**config.mk**
```make
export PLATFORM = ihp-sg13g2
export DESIGN_NAME = eeprom_access
export DESIGN_NICKNAME = d
export VERILOG_FILES = /design/src/rtl/eeprom_access.sv
export SDC_FILE = /design/constraint.sdc
export NUM_CORES = 1
export LEC_CHECK = 0
export BUFFER_PORTS_ARGS = -buffer_cell sg13g2_buf_4
export CAP_MARGIN = 25
export CORE_ASPECT_RATIO = 0.75
export CORE_MARGIN = 17
export CORE_UTILIZATION = 53
export DETAILED_ROUTE_END_ITERATION = 8
export GPL_TIMING_DRIVEN = 0
export PLACE_DENSITY = 0.77
export SETUP_SLACK_MARGIN = 0.1
export SYNTH_ARGS = -nofsm -noshare
export SYNTH_HDL_FRONTEND = slang
export SYNTH_SLANG_ARGS = --single-unit
```
**constraint.sdc**
```tcl
create_clock -name clk -period 1.69 [get_ports clk]
set_clock_uncertainty 0.2 [all_clocks]
set_input_delay 0.2535 -clock clk [delete_from_list [all_inputs] [get_ports clk]]
set_output_delay 0.2535 -clock clk [all_outputs]
set_load 0.005 [all_outputs]
```
**src/rtl/eeprom_access.sv**
```systemverilog
// I2C EEPROM access controller: random reads and page-split writes driven
// through the byte-level i2c_master handshake.
module eeprom_access #(
  parameter int ADDR_BYTES    = 2,
  parameter int PAGE_BYTES    = 64,
  parameter int WR_CYCLE_CLKS = 500000
) (
  input  logic                    clk,
  input  logic                    reset,
  input  logic [6:0]              slave_addr,
  input  logic [8*ADDR_BYTES-1:0] mem_addr,
  input  logic [7:0]              nbytes,
  input  logic                    op_write,
  input  logic                    start,
  output logic                    busy,
  output logic                    done,
  output logic                    err,
  input  logic [7:0]              wr_data,
  input  logic                    wr_data_valid,
  output logic                    wr_data_ready,
  output logic [7:0]              rd_data,
  output logic                    rd_valid,
  output logic [6:0]              i2c_slave_addr,
  output logic                    i2c_rw,
  output logic [7:0]              i2c_write_data,
  output logic [7:0]              i2c_nbytes,
  input  logic [7:0]              i2c_read_data,
  input  logic                    i2c_tx_data_req,
  input  logic                    i2c_rx_data_ready,
  output logic                    i2c_start
);

  localparam int AW  = 8 * ADDR_BYTES;
  localparam int WCW = (WR_CYCLE_CLKS > 1) ? $clog2(WR_CYCLE_CLKS) : 1;
  localparam logic [7:0] AB8 = 8'(ADDR_BYTES);
  localparam logic [WCW-1:0] WC_LAST = WCW'(WR_CYCLE_CLKS - 1);

  typedef enum logic [3:0] {
    IDLE, CHECK, R_START, R_ADDR, R_REP, R_DATA,
    W_START, W_ADDR, W_DATA, W_CYCLE
  } state_t;

  state_t         state;
  logic [AW-1:0]  addr_q;
  logic [AW-1:0]  addr_sh;
  logic [7:0]     nbytes_q;
  logic [7:0]     rem_q;
  logic [7:0]     chunk_q;
  logic [7:0]     cnt;
  logic [WCW-1:0] wcnt;
  logic           op_write_q;
  logic           tx_armed;
  logic           rx_armed;
  logic           underrun;
  logic [7:0]     wdata_q;

  logic [7:0] page_off;
  logic [8:0] room;
  logic [7:0] chunk_c;
  logic [7:0] wr_byte;
  logic       tx_fire;
  logic       rx_fire;

  // Bytes left in the current page, capped by what the caller still wants.
  always_comb begin
    page_off = addr_q[7:0] & 8'(PAGE_BYTES - 1);
    room     = 9'(PAGE_BYTES) - {1'b0, page_off};
    chunk_c  = ({1'b0, rem_q} < room) ? rem_q : room[7:0];
  end

  assign wr_byte        = wr_data_valid ? wr_data : 8'hFF;
  assign i2c_write_data = wr_data_ready ? wr_byte : wdata_q;
  assign tx_fire        = i2c_tx_data_req && tx_armed;
  assign rx_fire        = i2c_rx_data_ready && rx_armed;

  always_ff @(posedge clk or negedge reset) begin
    if (!reset) begin
      state          <= IDLE;
      addr_q         <= '0;
      addr_sh        <= '0;
      nbytes_q       <= '0;
      rem_q          <= '0;
      chunk_q        <= '0;
      cnt            <= '0;
      wcnt           <= '0;
      op_write_q     <= 1'b0;
      tx_armed       <= 1'b0;
      rx_armed       <= 1'b0;
      underrun       <= 1'b0;
      wdata_q        <= '0;
      busy           <= 1'b0;
      done           <= 1'b0;
      err            <= 1'b0;
      wr_data_ready  <= 1'b0;
      rd_data        <= '0;
      rd_valid       <= 1'b0;
      i2c_slave_addr <= '0;
      i2c_rw         <= 1'b0;
      i2c_nbytes     <= '0;
      i2c_start      <= 1'b0;
    end else begin
      done          <= 1'b0;
      err           <= 1'b0;
      rd_valid      <= 1'b0;
      wr_data_ready <= 1'b0;
      // A request level must be seen low before another byte is serviced.
      if (!i2c_tx_data_req)   tx_armed <= 1'b1;
      if (!i2c_rx_data_ready) rx_armed <= 1'b1;
      if (wr_data_ready) begin
        wdata_q <= wr_byte;
        if (!wr_data_valid) underrun <= 1'b1;
      end

      case (state)
        IDLE: begin
          if (start) begin
            addr_q         <= mem_addr;
            nbytes_q       <= nbytes;
            rem_q          <= nbytes;
            op_write_q     <= op_write;
            i2c_slave_addr <= slave_addr;
            underrun       <= 1'b0;
            busy           <= 1'b1;
            state          <= CHECK;
          end
        end
        CHECK: begin
          if (nbytes_q == 8'd0) begin
            done  <= 1'b1;
            err   <= 1'b1;
            busy  <= 1'b0;
            state <= IDLE;
          end else if (op_write_q) begin
            i2c_rw     <= 1'b0;
            i2c_nbytes <= AB8 + chunk_c;
            chunk_q    <= chunk_c;
            addr_sh    <= addr_q;
            cnt        <= '0;
            i2c_start  <= 1'b1;
            state      <= W_START;
          end else begin
            i2c_rw     <= 1'b0;
            i2c_nbytes <= AB8;
            addr_sh    <= addr_q;
            cnt        <= '0;
            i2c_start  <= 1'b1;
            state      <= R_START;
          end
        end
        R_START: state <= R_ADDR;
        R_ADDR: begin
          if (tx_fire && cnt < AB8) begin
            tx_armed <= 1'b0;
            wdata_q  <= addr_sh[AW-1 -: 8];
            addr_sh  <= addr_sh << 8;
            cnt      <= cnt + 8'd1;
          end else if (cnt == AB8 && !i2c_tx_data_req) begin
            i2c_rw     <= 1'b1;
            i2c_nbytes <= nbytes_q;
            state      <= R_REP;
          end
        end
        R_REP: begin
          cnt   <= '0;
          state <= R_DATA;
        end
        R_DATA: begin
          if (rx_fire) begin
            rx_armed <= 1'b0;
            rd_data  <= i2c_read_data;
            rd_valid <= 1'b1;
            cnt      <= cnt + 8'd1;
            if (cnt + 8'd1 == nbytes_q) begin
              i2c_start <= 1'b0;
              done      <= 1'b1;
              busy      <= 1'b0;
              state     <= IDLE;
            end
          end
        end
        W_START: state <= W_ADDR;
        W_ADDR: begin
          if (tx_fire) begin
            tx_armed <= 1'b0;
            wdata_q  <= addr_sh[AW-1 -: 8];
            addr_sh  <= addr_sh << 8;
            if (cnt == AB8 - 8'd1) begin
              cnt   <= '0;
              state <= W_DATA;
            end else begin
              cnt <= cnt + 8'd1;
            end
          end
        end
        W_DATA: begin
          if (tx_fire && cnt < chunk_q) begin
            tx_armed      <= 1'b0;
            wr_data_ready <= 1'b1;
            cnt           <= cnt + 8'd1;
          end else if (cnt == chunk_q && !i2c_tx_data_req && !wr_data_ready) begin
            // Advance to the next chunk now so W_CYCLE can size it in advance.
            i2c_start <= 1'b0;
            addr_q    <= addr_q + AW'(chunk_q);
            rem_q     <= rem_q - chunk_q;
            wcnt      <= '0;
            state     <= W_CYCLE;
          end
        end
        W_CYCLE: begin
          if (wcnt == WC_LAST) begin
            if (rem_q != 8'd0) begin
              i2c_rw     <= 1'b0;
              i2c_nbytes <= AB8 + chunk_c;
              chunk_q    <= chunk_c;
              addr_sh    <= addr_q;
              cnt        <= '0;
              i2c_start  <= 1'b1;
              state      <= W_START;
            end else begin
              done  <= 1'b1;
              err   <= underrun;
              busy  <= 1'b0;
              state <= IDLE;
            end
          end else begin
            wcnt <= wcnt + WCW'(1);
          end
        end
        default: state <= IDLE;
      endcase
    end
  end

endmodule

```
After elaboration in Yosys (flattened, before gate mapping)

Cells that the tools add are included.

Register bits after elaboration: 129
Bits in latches: 0
Bits in writable memories: 0
Memory bits (read-only): 0
Input port bits: 54
Output and inout bits: 38
Logic and storage cells: 198
Memories: 0

$add $sub $neg: 6
$mul: 0
Div/mod/pow operators: 0
$lt $le $gt $ge: 3
Equality and inequality tests: 32
Shifts and indexed selects: 0
Muxes and demuxes: 103
Bitwise logic cells: 0
Reductions and logical operators: 31

Operator list:

| cell                    | count |
|---|---|
| $mux W8                 | 26 |
| $mux W16                | 8 |
| $pmux W16 S4            | 1 |
| $mux W19                | 3 |
| $pmux W8 S7             | 1 |
| $pmux W8 S2             | 3 |
| $mux W4                 | 10 |
| $pmux W4 S10            | 1 |
| $mux W1                 | 38 |
| $pmux W19 S2            | 1 |
| $ne A2 B2 Y1 const B    | 18 |
| $pmux W16 S2            | 1 |
| $pmux W8 S3             | 1 |
| $add A19 B1 Y19 const B | 1 |
| $eq A19 B19 Y1 const B  | 1 |
| $add A16 B8 Y16         | 1 |
| $eq A4 B3 Y1 const B    | 4 |
| $eq A8 B8 Y1            | 2 |
| $reduce_and A8 Y1       | 2 |
| $reduce_and A6 Y1       | 2 |
| $reduce_bool A4 Y1      | 3 |
| $reduce_and A10 Y1      | 1 |
| $lt A8 B9 Y1            | 1 |
| $mux W3                 | 3 |
| other kinds (26)        | 42 |

Depth between registers and ports, before layout

Gate-level depths: netlist (run 1).

Word-level depth: 7
Gate-level depth with buffers: 12
Mapped depth without buffers: 7

Least setup slack after synthesis (run 1)

OpenSTA, ideal clock, no wires.

Path kind: register -> register
From: register chunk_q[0]
To: register addr_q[14]
Library setup time: 139 ps
Data arrival time: 1517 ps
Required time: 1351 ps
Setup slack: -166 ps
Stages on the path, launching flop included: 10
Buffers on the path: 2
Clock period less this slack: 1856 ps
Cell sequence: dfrbpq_1 buf_16 nand3_1 a221oi_1 a221oi_1 buf_4 a221oi_1 and3_1 mux2_1 a221oi_1

Cells in the longest elaborated chain, start to end: 5
Elaborated cells between the ends (all ways): 12
Those cells by class: 1 x add/sub; 1 x order compare; 3 x eq/ne; 3 x mux; 4 x reduce/logical

Ends and longest elaborated chain:

| what                                                    | RTL line | text |
|---|---|---|
| from (decl)                                             | 48       | `logic [7:0] chunk_q;` |
| from (signal assigned)                                  | 136      | `chunk_q <= chunk_c;` |
| from (signal assigned)                                  | 214      | `chunk_q <= chunk_c;` |
| branches (longest 5 deep; another with $add A16 B8 Y16) | --       |  |
| to (signal assigned)                                    | 117      | `addr_q <= mem_addr;` |
| to (signal assigned)                                    | 203      | `addr_q <= addr_q + AW'(chunk_q);` |
| to (decl)                                               | 44       | `logic [AW-1:0] addr_q;` |

Several ways; the timed one is not identified. The select of a mux whose other input is x is not followed.
A chain may end at the register's enable or synchronous reset.

Final worst setup path (run 1)

From: register chunk_q[2]
To: register addr_q[12]

Same word-level chain as after synthesis.

==> impl_results.md, run 1 <==
- Status: finished, violations left
- Failing checks: max-fanout violations, negative setup slack
- Setup WS post-layout: -0.714 ns
- Diodes inserted: 0
- # IOs: 92
- Fin. max-slew vios: 0
- Sequential power share: 0.306
- Synth top area share: 0.416
- Initial Util: 0.540
- CP required: between 1.5 and 2 ns
- CTS tree: done
- Final Setup Violations: 98
- #FFs+latches synth: 128
- Worst hold path class: input pin to async pin
- Global-route wire length before repair: 69900 um
- Final hold viol count: 0
- Gp weighted congestion: about 0.5
- Core ar.: between 20000 and 30000 um^2
- WL/cell: 37.7 um
- # Taps: 0
- Worst Path Max Fanout: 8
- ANT nets after route: 0
- Via count: 10.9k
- WP data arrival: 2.41 ns
- Clock Latency Late Sink: 0.38 ns
- Gr usage total: 0.146
- Worst reg2reg path depth: 14
- Port Buffers: 90
- Peak VDD IR: 0.0165 V
- Maximum clock rate: 416 MHz
- Row count: 38
- Syn_nets: 1046
- DRC Markers: 0
- Setup crit start kind: flop
- Maximum root-to-sink buffer count: 3
- Critical Path End: addr_q[12]
- Wl on Metal2: 24300 um
- Vias in the first global route: 9462
- MaxCap Viol Count: 0
- Sw Pwr: around 6.8 mW
- CP Class: flop to flop
- Clock network fraction of design power: 0.197
- Sink Count: 128
- Leak Pwr: 563 nW
- Total wire length: 55900 um
- Initial antenna violation count: 0
- Tcrit/Tclk final: 1.42
- Area growth syn-to-layout: 59.0%
- Detail Placement HPWL: 27500 um
- Metal4 WL: 8800 um
- Worst Tran Pin Value: about 0.36 ns
- Metal3 wire length: 22300 um
- Flop2flop setup slack: -0.71 ns
- Final Power: a little over 20 mW
- Max-fanout violation count: 1
- Ranking of synthesized cells by area: dfrbpq_1 42%, mux2_1 7.7%, o21ai_1 5.8%, nor2_1 3.8%, nand2_1 3.3%
- Sw Share: 0.328
- Post-Syn Area: between 15000 and 20000 um^2
- RSZ-0062 raised after global routing: true
- Post-DR vias/cell: 7.36
- Worst R2R Start: chunk_q[2]
- Post-Syn Instances: 992
- TritonRoute pass-1 iters: 5
- Full die area: slightly above 40000 um^2
- Register area share after synthesis: 0.416
- Grt total ovfl: 0
- Synth Warn #: 1
- Dominant cell type by area after synthesis: dfrbpq_1
- Minimum clock period: between 2 and 2.5 ns
- CP Launch Point: chunk_q[2]
- H-tree depth: 5
- Part of the power in combinational logic: 0.497
- Largest net degree at the start of global routing: 17
- Reg-to-Reg End: addr_q[12]
- DR top layer: Metal5
- Layout Nets: 1537
- P_int: 13.9 mW
- TritonCTS Buffers: 49
- CP Capture Type: flop
- Die Y: 180 um
- DIE WIDTH: 229 um
- Reg clk slew, reported paths: 0.03 ns
- Share of cells above drive strength 1: 0.307
- Pwr/cell area: 862 nW/um^2
- CTS root buffer: buf_8
- Starting DRT DRC Count: ~1.2k
- Avg Synthesized Cell Area: 15.2 um^2
- Post-synth cell types: 36
- Sum Neg Setup Slack: -31.84 ns
- Relative slew slack: 0.857
-- layer usage --
layer	track usage	vias up
Metal1	-	4559
Metal2	0.354	5093
Metal3	0.227	1198
Metal4	0.0165	71
Metal5	0	-
-- power by group through the flow --
stage               clock (mW)  sequential, mW  combinational [mW]
finish                    4.08            6.32                10.3
global route              4.20            6.39                10.7
CTS                       4.00            6.23                8.14
detailed placement           0            6.21                6.04
global placement             0            6.19                5.71
floorplan                    0            6.08                4.27
-- repair_timing --
action | in CTS | in global routing
resized for setup | 276 | 128
setup buffers | 148 | 79
endpoints found under the setup margin | 129 | 126
endpoints found under the hold margin | 54 | 0
hold buffers | 47 | 0
pin swaps | 85 | 77
-- metrics by stage --
step	hold slack, ns	setup WS, ns	cell area [um^2]	cells	util
final	0.0509	-0.714	24000	1483	0.858
after global routing	0.0337	-0.735	24000	1483	0.858
after CTS	0.00187	-0.276	22500	1404	0.805
after detailed placement	0.0784	-0.763	17100	1158	0.613
after global placement	0.0719	-0.310	16600	1082	0.593
after floorplan	0.0619	-0.129	15300	992	-
-- flip-flops by register name, indices dropped and copies added (netlist names) --
register	count
rem_q	8
underrun	1
chunk_q	7
busy	1
done	1
addr_sh	16
i2c_slave_addr	7
rx_armed	1
wcnt	19
rd_data	8
wr_data_ready	1
tx_armed	1
err	1
i2c_start	1
nbytes_q	8
wdata_q	8
i2c_nbytes	8
cnt	8
op_write_q	1
state	4
i2c_rw	1
addr_q	16
rd_valid	1
-- worst max-delay path: stages (launching register included) --
cell	delay (ns)
dfrbpq_1	0.19
buf_2	0.12
buf_8	0.11
a21oi_1	0.13
a221oi_1	0.25
buf_1	0.13
a221oi_1	0.12
buf_4	0.12
a221oi_1	0.19
buf_2	0.15
buf_8	0.08
buf_16	0.07
and3_1	0.12
o21ai_1	0.07
a221oi_1	0.18
-- cells by family after synthesis --
logic type | Yosys count | share of synthesized area
mux | 65 | 0.0784
compound gates | 201 | 0.134
xor+xnor | 36 | 0.0347
simple gates | 415 | 0.251
buf+inv | 147 | 0.0856
flops | 128 | 0.416
-- worst min path at each step --
stage | cells after the start | from | to | slack [ns]
6_report | 2 | reset | rem_q[6] | 0.05
4_1_cts | 4 | wr_data[0] | wdata_q[0] | 0.002
3_5_place_dp | 2 | addr_sh[7] | addr_sh[7] | 0.08
3_3_place_gp | 2 | addr_sh[4] | addr_sh[4] | 0.07
5_1_grt | 4 | wr_data[3] | wdata_q[3] | 0.03
2_1_floorplan | 2 | addr_sh[6] | addr_sh[6] | 0.06
-- cells in the mapped netlist --
library cell / n
mux2_2: 1
dfrbpq_1: 128
nor3_1: 36
mux2_1: 64
nor2b_1: 28
and4_1: 7
a21o_1: 16
buf_8: 7
inv_1: 48
nor4_2: 1
or2_1: 17
a221oi_1: 21
xor2_1: 13
or3_1: 6
buf_4: 10
nand3b_1: 8
nand2_1: 68
xnor2_1: 23
nor3_2: 3
nor4_1: 32
a22oi_1: 12
a21oi_2: 1
nand2_2: 1
nand3_1: 47
and2_1: 25
nor2_1: 78
nand4_1: 22
nor2b_2: 1
buf_1: 54
o21ai_1: 97
buf_2: 26
nand2b_1: 21
a21oi_1: 54
buf_16: 2
and3_1: 8
or4_1: 6
-- cells in the final DEF (no fill, tap or decap), types with 7 or more instances in the layout --
cell and count:
o21ai_1 97, nor2b_1 24, a21oi_2 24, nor3_2 18
buf_8 102, xor2_1 13, nor4_2 24, and4_1 7
buf_1 207, a221oi_1 21, nand3_1 47, dfrbpq_2 13
nor2_2 14, buf_16 53, nor2_1 64, mux2_1 62
nand3b_1 8, and3_1 7, nor4_1 9, nand2_2 14
and2_1 25, a21oi_1 31, buf_4 104, nand4_1 22
dlygate4sd3_1 47, nand2b_1 19, or2_1 17, a21o_1 16
a22oi_1 12, buf_2 77, nor3_1 21, dfrbpq_1 115
nand2_1 55, xnor2_1 23, inv_1 47
-- area by class of cell --
| type | count | area [um^2] |
|---|---|---|
| multi-input cells | 717 | 8130 |
| flip-flops and latches | 128 | 6290 |
| repair buffers | 440 | 6120 |
| fillers | 784 | 3950 |
| plain buffers | 99 | 1650 |
| clock buffers | 51 | 1520 |
| inverters | 48 | 263 |
Note: power is estimated with default switching activity, not from simulation.
==> run 2, diff against run 1 <==
--- a/config.mk
+++ b/config.mk
@@ -5,14 +5,14 @@
 export SDC_FILE = /design/constraint.sdc
 export NUM_CORES = 1
 export LEC_CHECK = 0
+export ABC_AREA = 1
 export BUFFER_PORTS_ARGS = -buffer_cell sg13g2_buf_4
 export CAP_MARGIN = 25
 export CORE_ASPECT_RATIO = 0.75
-export CORE_MARGIN = 17
 export CORE_UTILIZATION = 53
 export DETAILED_ROUTE_END_ITERATION = 8
 export GPL_TIMING_DRIVEN = 0
-export PLACE_DENSITY = 0.77
+export PLACE_DENSITY = 0.79
 export SETUP_SLACK_MARGIN = 0.1
 export SYNTH_ARGS = -nofsm -noshare
 export SYNTH_HDL_FRONTEND = slang
==> run 2 against run 1 <==
  * The run still ends with max-fanout violations, negative setup slack unresolved
  * Highest routed layer unchanged
  * Critical endpoint is now i2c_nbytes[5]
  * Worst hold slack got worse by 0.0081 ns
  * Via count fell by 5.9%
  * Combinational power is essentially flat
  * Total power is 1.1% higher
  * Non-clock buffer count decreased by 30
  * Sequential share of layout area is 3.4 points higher
  * Setup slack got worse by 0.032 ns
  * Die area fell by 9.8%
  * Sequential cell count unchanged
  * Routed wire length is 2.3% lower
==> impl_results.md, run 2 <==
- Post-synth cell types: 32 (was 36)
- Largest net degree at the start of global routing: 17 (unchanged)
- Cell Chain, Critical Path: buf_8 -> buf_1 -> inv_1 -> nor2_1 -> a22oi_1 -> o21ai_1 -> nand3_1 -> nand2_1 -> nand2_1 -> nand3_1 -> nand3_1 -> buf_4 -> buf_16 -> nand2b_1 -> nand2_2 -> nor2_2 -> nand4_1 -> buf_1 -> nand3_1 -> nand2_1 (was buf_2 -> buf_8 -> a21oi_1 -> a221oi_1 -> buf_1 -> a221oi_1 -> buf_4 -> a221oi_1 -> buf_2 -> buf_8 -> buf_16 -> and3_1 -> o21ai_1 -> a221oi_1)
- # IOs: 92 (unchanged)
- TritonRoute pass-1 iters: 4 (was 5)
- FILL cells: 569 (was 784)
- # Taps: 0 (unchanged)
- Simple-Gate Fraction of Synth Area: 0.229 (was 0.251)
- Synth top area share: 0.477 (was 0.416)
- Starting DRT DRC Count: 1379 (was 1226)
- CP Capture Type: flop (unchanged)
- Gr usage total: 0.152 (was 0.146)
- Leading cell types by count after synthesis: 132 x inv_1, 132 x nand2_1, 128 x dfrbpq_1 (was 128 x dfrbpq_1, 97 x o21ai_1, 78 x nor2_1)
- Final hold viol count: 0 (unchanged)
- Layout Nets: 1476 (was 1537)
- Dominant cell type by area after synthesis: dfrbpq_1 (unchanged)
- Initial antenna violation count: 0 (unchanged)
- Sw Pwr: 7.55 mW (was 6.78 mW)
- Global-route wire length before repair: 64400 um (was 69900 um)
- Final Power: 20.9 mW (was 20.7 mW)
- WL/cell: 38.5 um (was 37.7 um)
- WP data arrival: 2.50 ns (was 2.41 ns)
- Worst hold path class: input pin to flop (was input pin to async pin)
- Part of the power in combinational logic: 0.491 (was 0.497)
- Row count: 35 (was 38)
- Clock network fraction of design power: 0.198 (was 0.197)
- Status: finished, violations left (unchanged)
- CTS tree: done (unchanged)
- Share of cells above drive strength 1: 0.336 (was 0.307)
- Top reg by flops: wcnt (unchanged)
- Main synth FF type: dfrbpq_1 (unchanged)
- Pwr/cell area: 985 nW/um^2 (was 862 nW/um^2)
- Xor-xnor portion of the synthesized cell area: 0.0398 (was 0.0347)
- Area growth syn-to-layout: 61.5% (was 59.0%)
- RSZ-0062 raised after global routing: true (unchanged)
- Peak VDD IR: 0.0232 V (was 0.0165 V)
- Detail Placement HPWL: 22000 um (was 27500 um)
- Sink Count: 128 (unchanged)
- Max-fanout violation count: 1 (unchanged)
- Largest incremental delay on the critical path: 0.21 ns (was 0.25 ns)
- Reg clk slew, reported paths: 0.03 ns (about the same)
- #FFs+latches synth: 128 (unchanged)
- Via count: 10.3k (was 10.9k)
- Post-DR vias/cell: 7.23 (was 7.36)
- Final Setup Violations: 105 (was 98)
- Max reg flops: 19 (unchanged)
- Wl on Metal2: 22900 um (was 24300 um)
- Compound-Gate Fraction of Synth Area: 0.136 (was 0.134)
- Worst Path Max Fanout: 7 (was 8)
- Multiplexer share of the synthesized area: 0.0235 (was 0.0784)
- Worst Tran Pin Value: 0.343 ns (was 0.358 ns)
- Sequential power share: 0.311 (was 0.306)
- Initial Util: 0.548 (was 0.540)
- Worst hold slack: 0.0428 ns (was 0.0509 ns)
- Syn_nets: 959 (was 1046)
- Crit-path most repeated cell: nand3_1 (was a221oi_1)
- Setup WS post-layout: -0.746 ns (was -0.714 ns)
- Metal4 WL: 11400 um (was 8800 um)
- Post-Syn Area: 13100 um^2 (was 15100 um^2)
- Metal3 wire length: 19900 um (was 22300 um)
- Maximum root-to-sink buffer count: 3 (unchanged)
- Full die area: 37200 um^2 (was 41200 um^2)
- Port Buffers: 91 (was 90)
- Fin. max-slew vios: 0 (unchanged)
- Post-Syn Instances: 905 (was 992)
- P_int: 13.4 mW (was 13.9 mW)
- Failing checks: max-fanout violations, negative setup slack (unchanged)
- Most frequent cells in the layout: 237 x buf_1, 109 x dfrbpq_1, 105 x buf_4 (was 207 x buf_1, 115 x dfrbpq_1, 104 x buf_4)
- Maximum clock rate: 410 MHz (was 416 MHz)
- Biggest registers after layout: wcnt x19, addr_q x16, addr_sh x16 (unchanged)
- ANT nets after route: 0 (unchanged)
- Clock Latency Late Sink: 0.38 ns (about the same)
- H-tree depth: 5 (unchanged)
- Core ar.: 24000 um^2 (was 27900 um^2)
- DIE WIDTH: 217 um (was 229 um)
- Critical path's top delay family: simple AND/OR/NAND/NOR gates (was compound AO/OA/AOI/OAI gates)
- Relative slew slack: 0.863 (was 0.857)
- Sw Share: 0.361 (was 0.328)
- CP required: 1.75 ns (was 1.70 ns)
- Vias in the first global route: 8701 (was 9462)
- CTS root buffer: buf_8 (unchanged)
- Grt total ovfl: 0 (unchanged)
- Avg Synthesized Cell Area: 14.5 um^2 (was 15.2 um^2)
- MaxCap Viol Count: 0 (unchanged)
- Commonest non-fill, non-tap cell in the layout: buf_1 (unchanged)
- Total wire length: 54600 um (was 55900 um)
- Tcrit/Tclk final: 1.44 (was 1.42)
- CP Buf/Inv Count: 6 (was 7)
- Leak Pwr: 450 nW (was 563 nW)
- DRC Markers: 0 (unchanged)
- Ranking of synthesized cells by area: dfrbpq_1 48%, nand2_1 7.3%, o21ai_1 7.0%, inv_1 5.5%, nor2_1 4.6% (was dfrbpq_1 42%, mux2_1 7.7%, o21ai_1 5.8%, nor2_1 3.8%, nand2_1 3.3%)
- Synth Warn #: 1 (unchanged)
- Gp weighted congestion: 0.504 (was 0.502)
- TritonCTS Buffers: 49 (unchanged)
- CP Class: flop to flop (unchanged)
- Minimum clock period: 2.44 ns (was 2.40 ns)
- Largest family of logic cells by synthesized area: simple AND/OR/NAND/NOR gates (unchanged)
- Slowest cell on the critical path: dfrbpq_1 (was a221oi_1)
- Die Y: 171 um (was 180 um)
- Diodes inserted: 0 (unchanged)
- Setup crit start kind: flop (unchanged)
- Register area share after synthesis: 0.477 (was 0.416)
-- run 2: changes by cell type after synthesis, moves of 11 or more --
cell	before	now
a221oi_1	21	2
a22oi_1	12	23
and2_1	25	4
buf_1	54	26
buf_2	26	5
inv_1	48	132
mux2_1	64	17
nand2_1	68	132
nand2_2	1	15
nor2b_1	28	3
nor4_1	32	11
or2_1	17	0
-- run 2: final timing paths --
| kind | startpoint | to | slack (ns) | depth (start not counted) |
|---|---|---|---|---|
| worst max-delay path | addr_q[0] | i2c_nbytes[5] | -0.75 | 20 |
| worst min-delay path | wr_data[7] | wdata_q[7] | 0.04 | 5 |
| worst max register to register | addr_q[0] | i2c_nbytes[5] | -0.75 | 20 |
| worst min register to register | i2c_nbytes[7] | i2c_nbytes[7] | 0.10 | 2 |
| max in group asynchronous | reset | addr_sh[0] | 0.23 | 5 |
| min in group asynchronous | reset | wr_data_ready | 0.12 | 2 |
-- run 2: per-stage QoR --
| step | util | setup TNS [ns] | setup WS, ns | std cells | area (um^2) |
|---|---|---|---|---|---|
| CTS | 0.828 | -11.87 | -0.284 | 1353 | 19900 |
| floorplan | - | -1.45 | -0.170 | 905 | 13300 |
| detailed placement | 0.623 | -39.88 | -0.781 | 1044 | 15000 |
| global route | 0.884 | -52.91 | -0.770 | 1421 | 21200 |
| global placement | 0.608 | -15.94 | -0.431 | 996 | 14600 |
| finish | 0.884 | -47.55 | -0.746 | 1421 | 21200 |
-- run 2: timing repair --
action                                 4_1_cts  5_1_grt
resized for setup                          191      157
setup endpoints to repair                  122      127
setup buffers                              209       68
hold buffers                                50        0
endpoints found under the hold margin       54        0
pin swaps                                   59       70
-- run 2: cells by family (layout without fill, tap and decap cells) --
logic type	after synthesis	after routing
simple gates	361	361
compound gates	187	187
buf+inv	176	692
flops	128	128
xor+xnor	36	36
mux	17	17
-- run 2: final cells by class --
class	count	area (um^2)	share of cell area
buffer	43	793	0.0373
clock buffer	50	1510	0.0712
inverter	133	833	0.0392
multi-input combinational	601	6260	0.295
sequential	128	6310	0.297
timing repair buffer	466	5530	0.260
-- run 2: per-layer routing --
layer	global-route usage	share of wire
Metal2	0.398	0.42
Metal3	0.205	0.36
Metal4	0.0367	0.21
Metal5	0	0.0077
-- run 2: tightest hold or removal path, stage by stage --
cell and delay [ns]:
buf_4 0.06, inv_1 0.03, a22oi_1 0.10, nand2_1 0.07, o21ai_1 0.06
-- run 2: power by group through the flow --
| stage | clock network, mW | registers, mW | logic (mW) |
|---|---|---|---|
| 4_1_cts | 3.96 | 6.30 | 7.49 |
| 3_3_place_gp | 0 | 6.27 | 5.01 |
| 6_report | 4.14 | 6.50 | 10.3 |
| 5_1_grt | 4.24 | 6.54 | 10.7 |
| 2_1_floorplan | 0 | 6.15 | 3.66 |
| 3_5_place_dp | 0 | 6.29 | 5.31 |
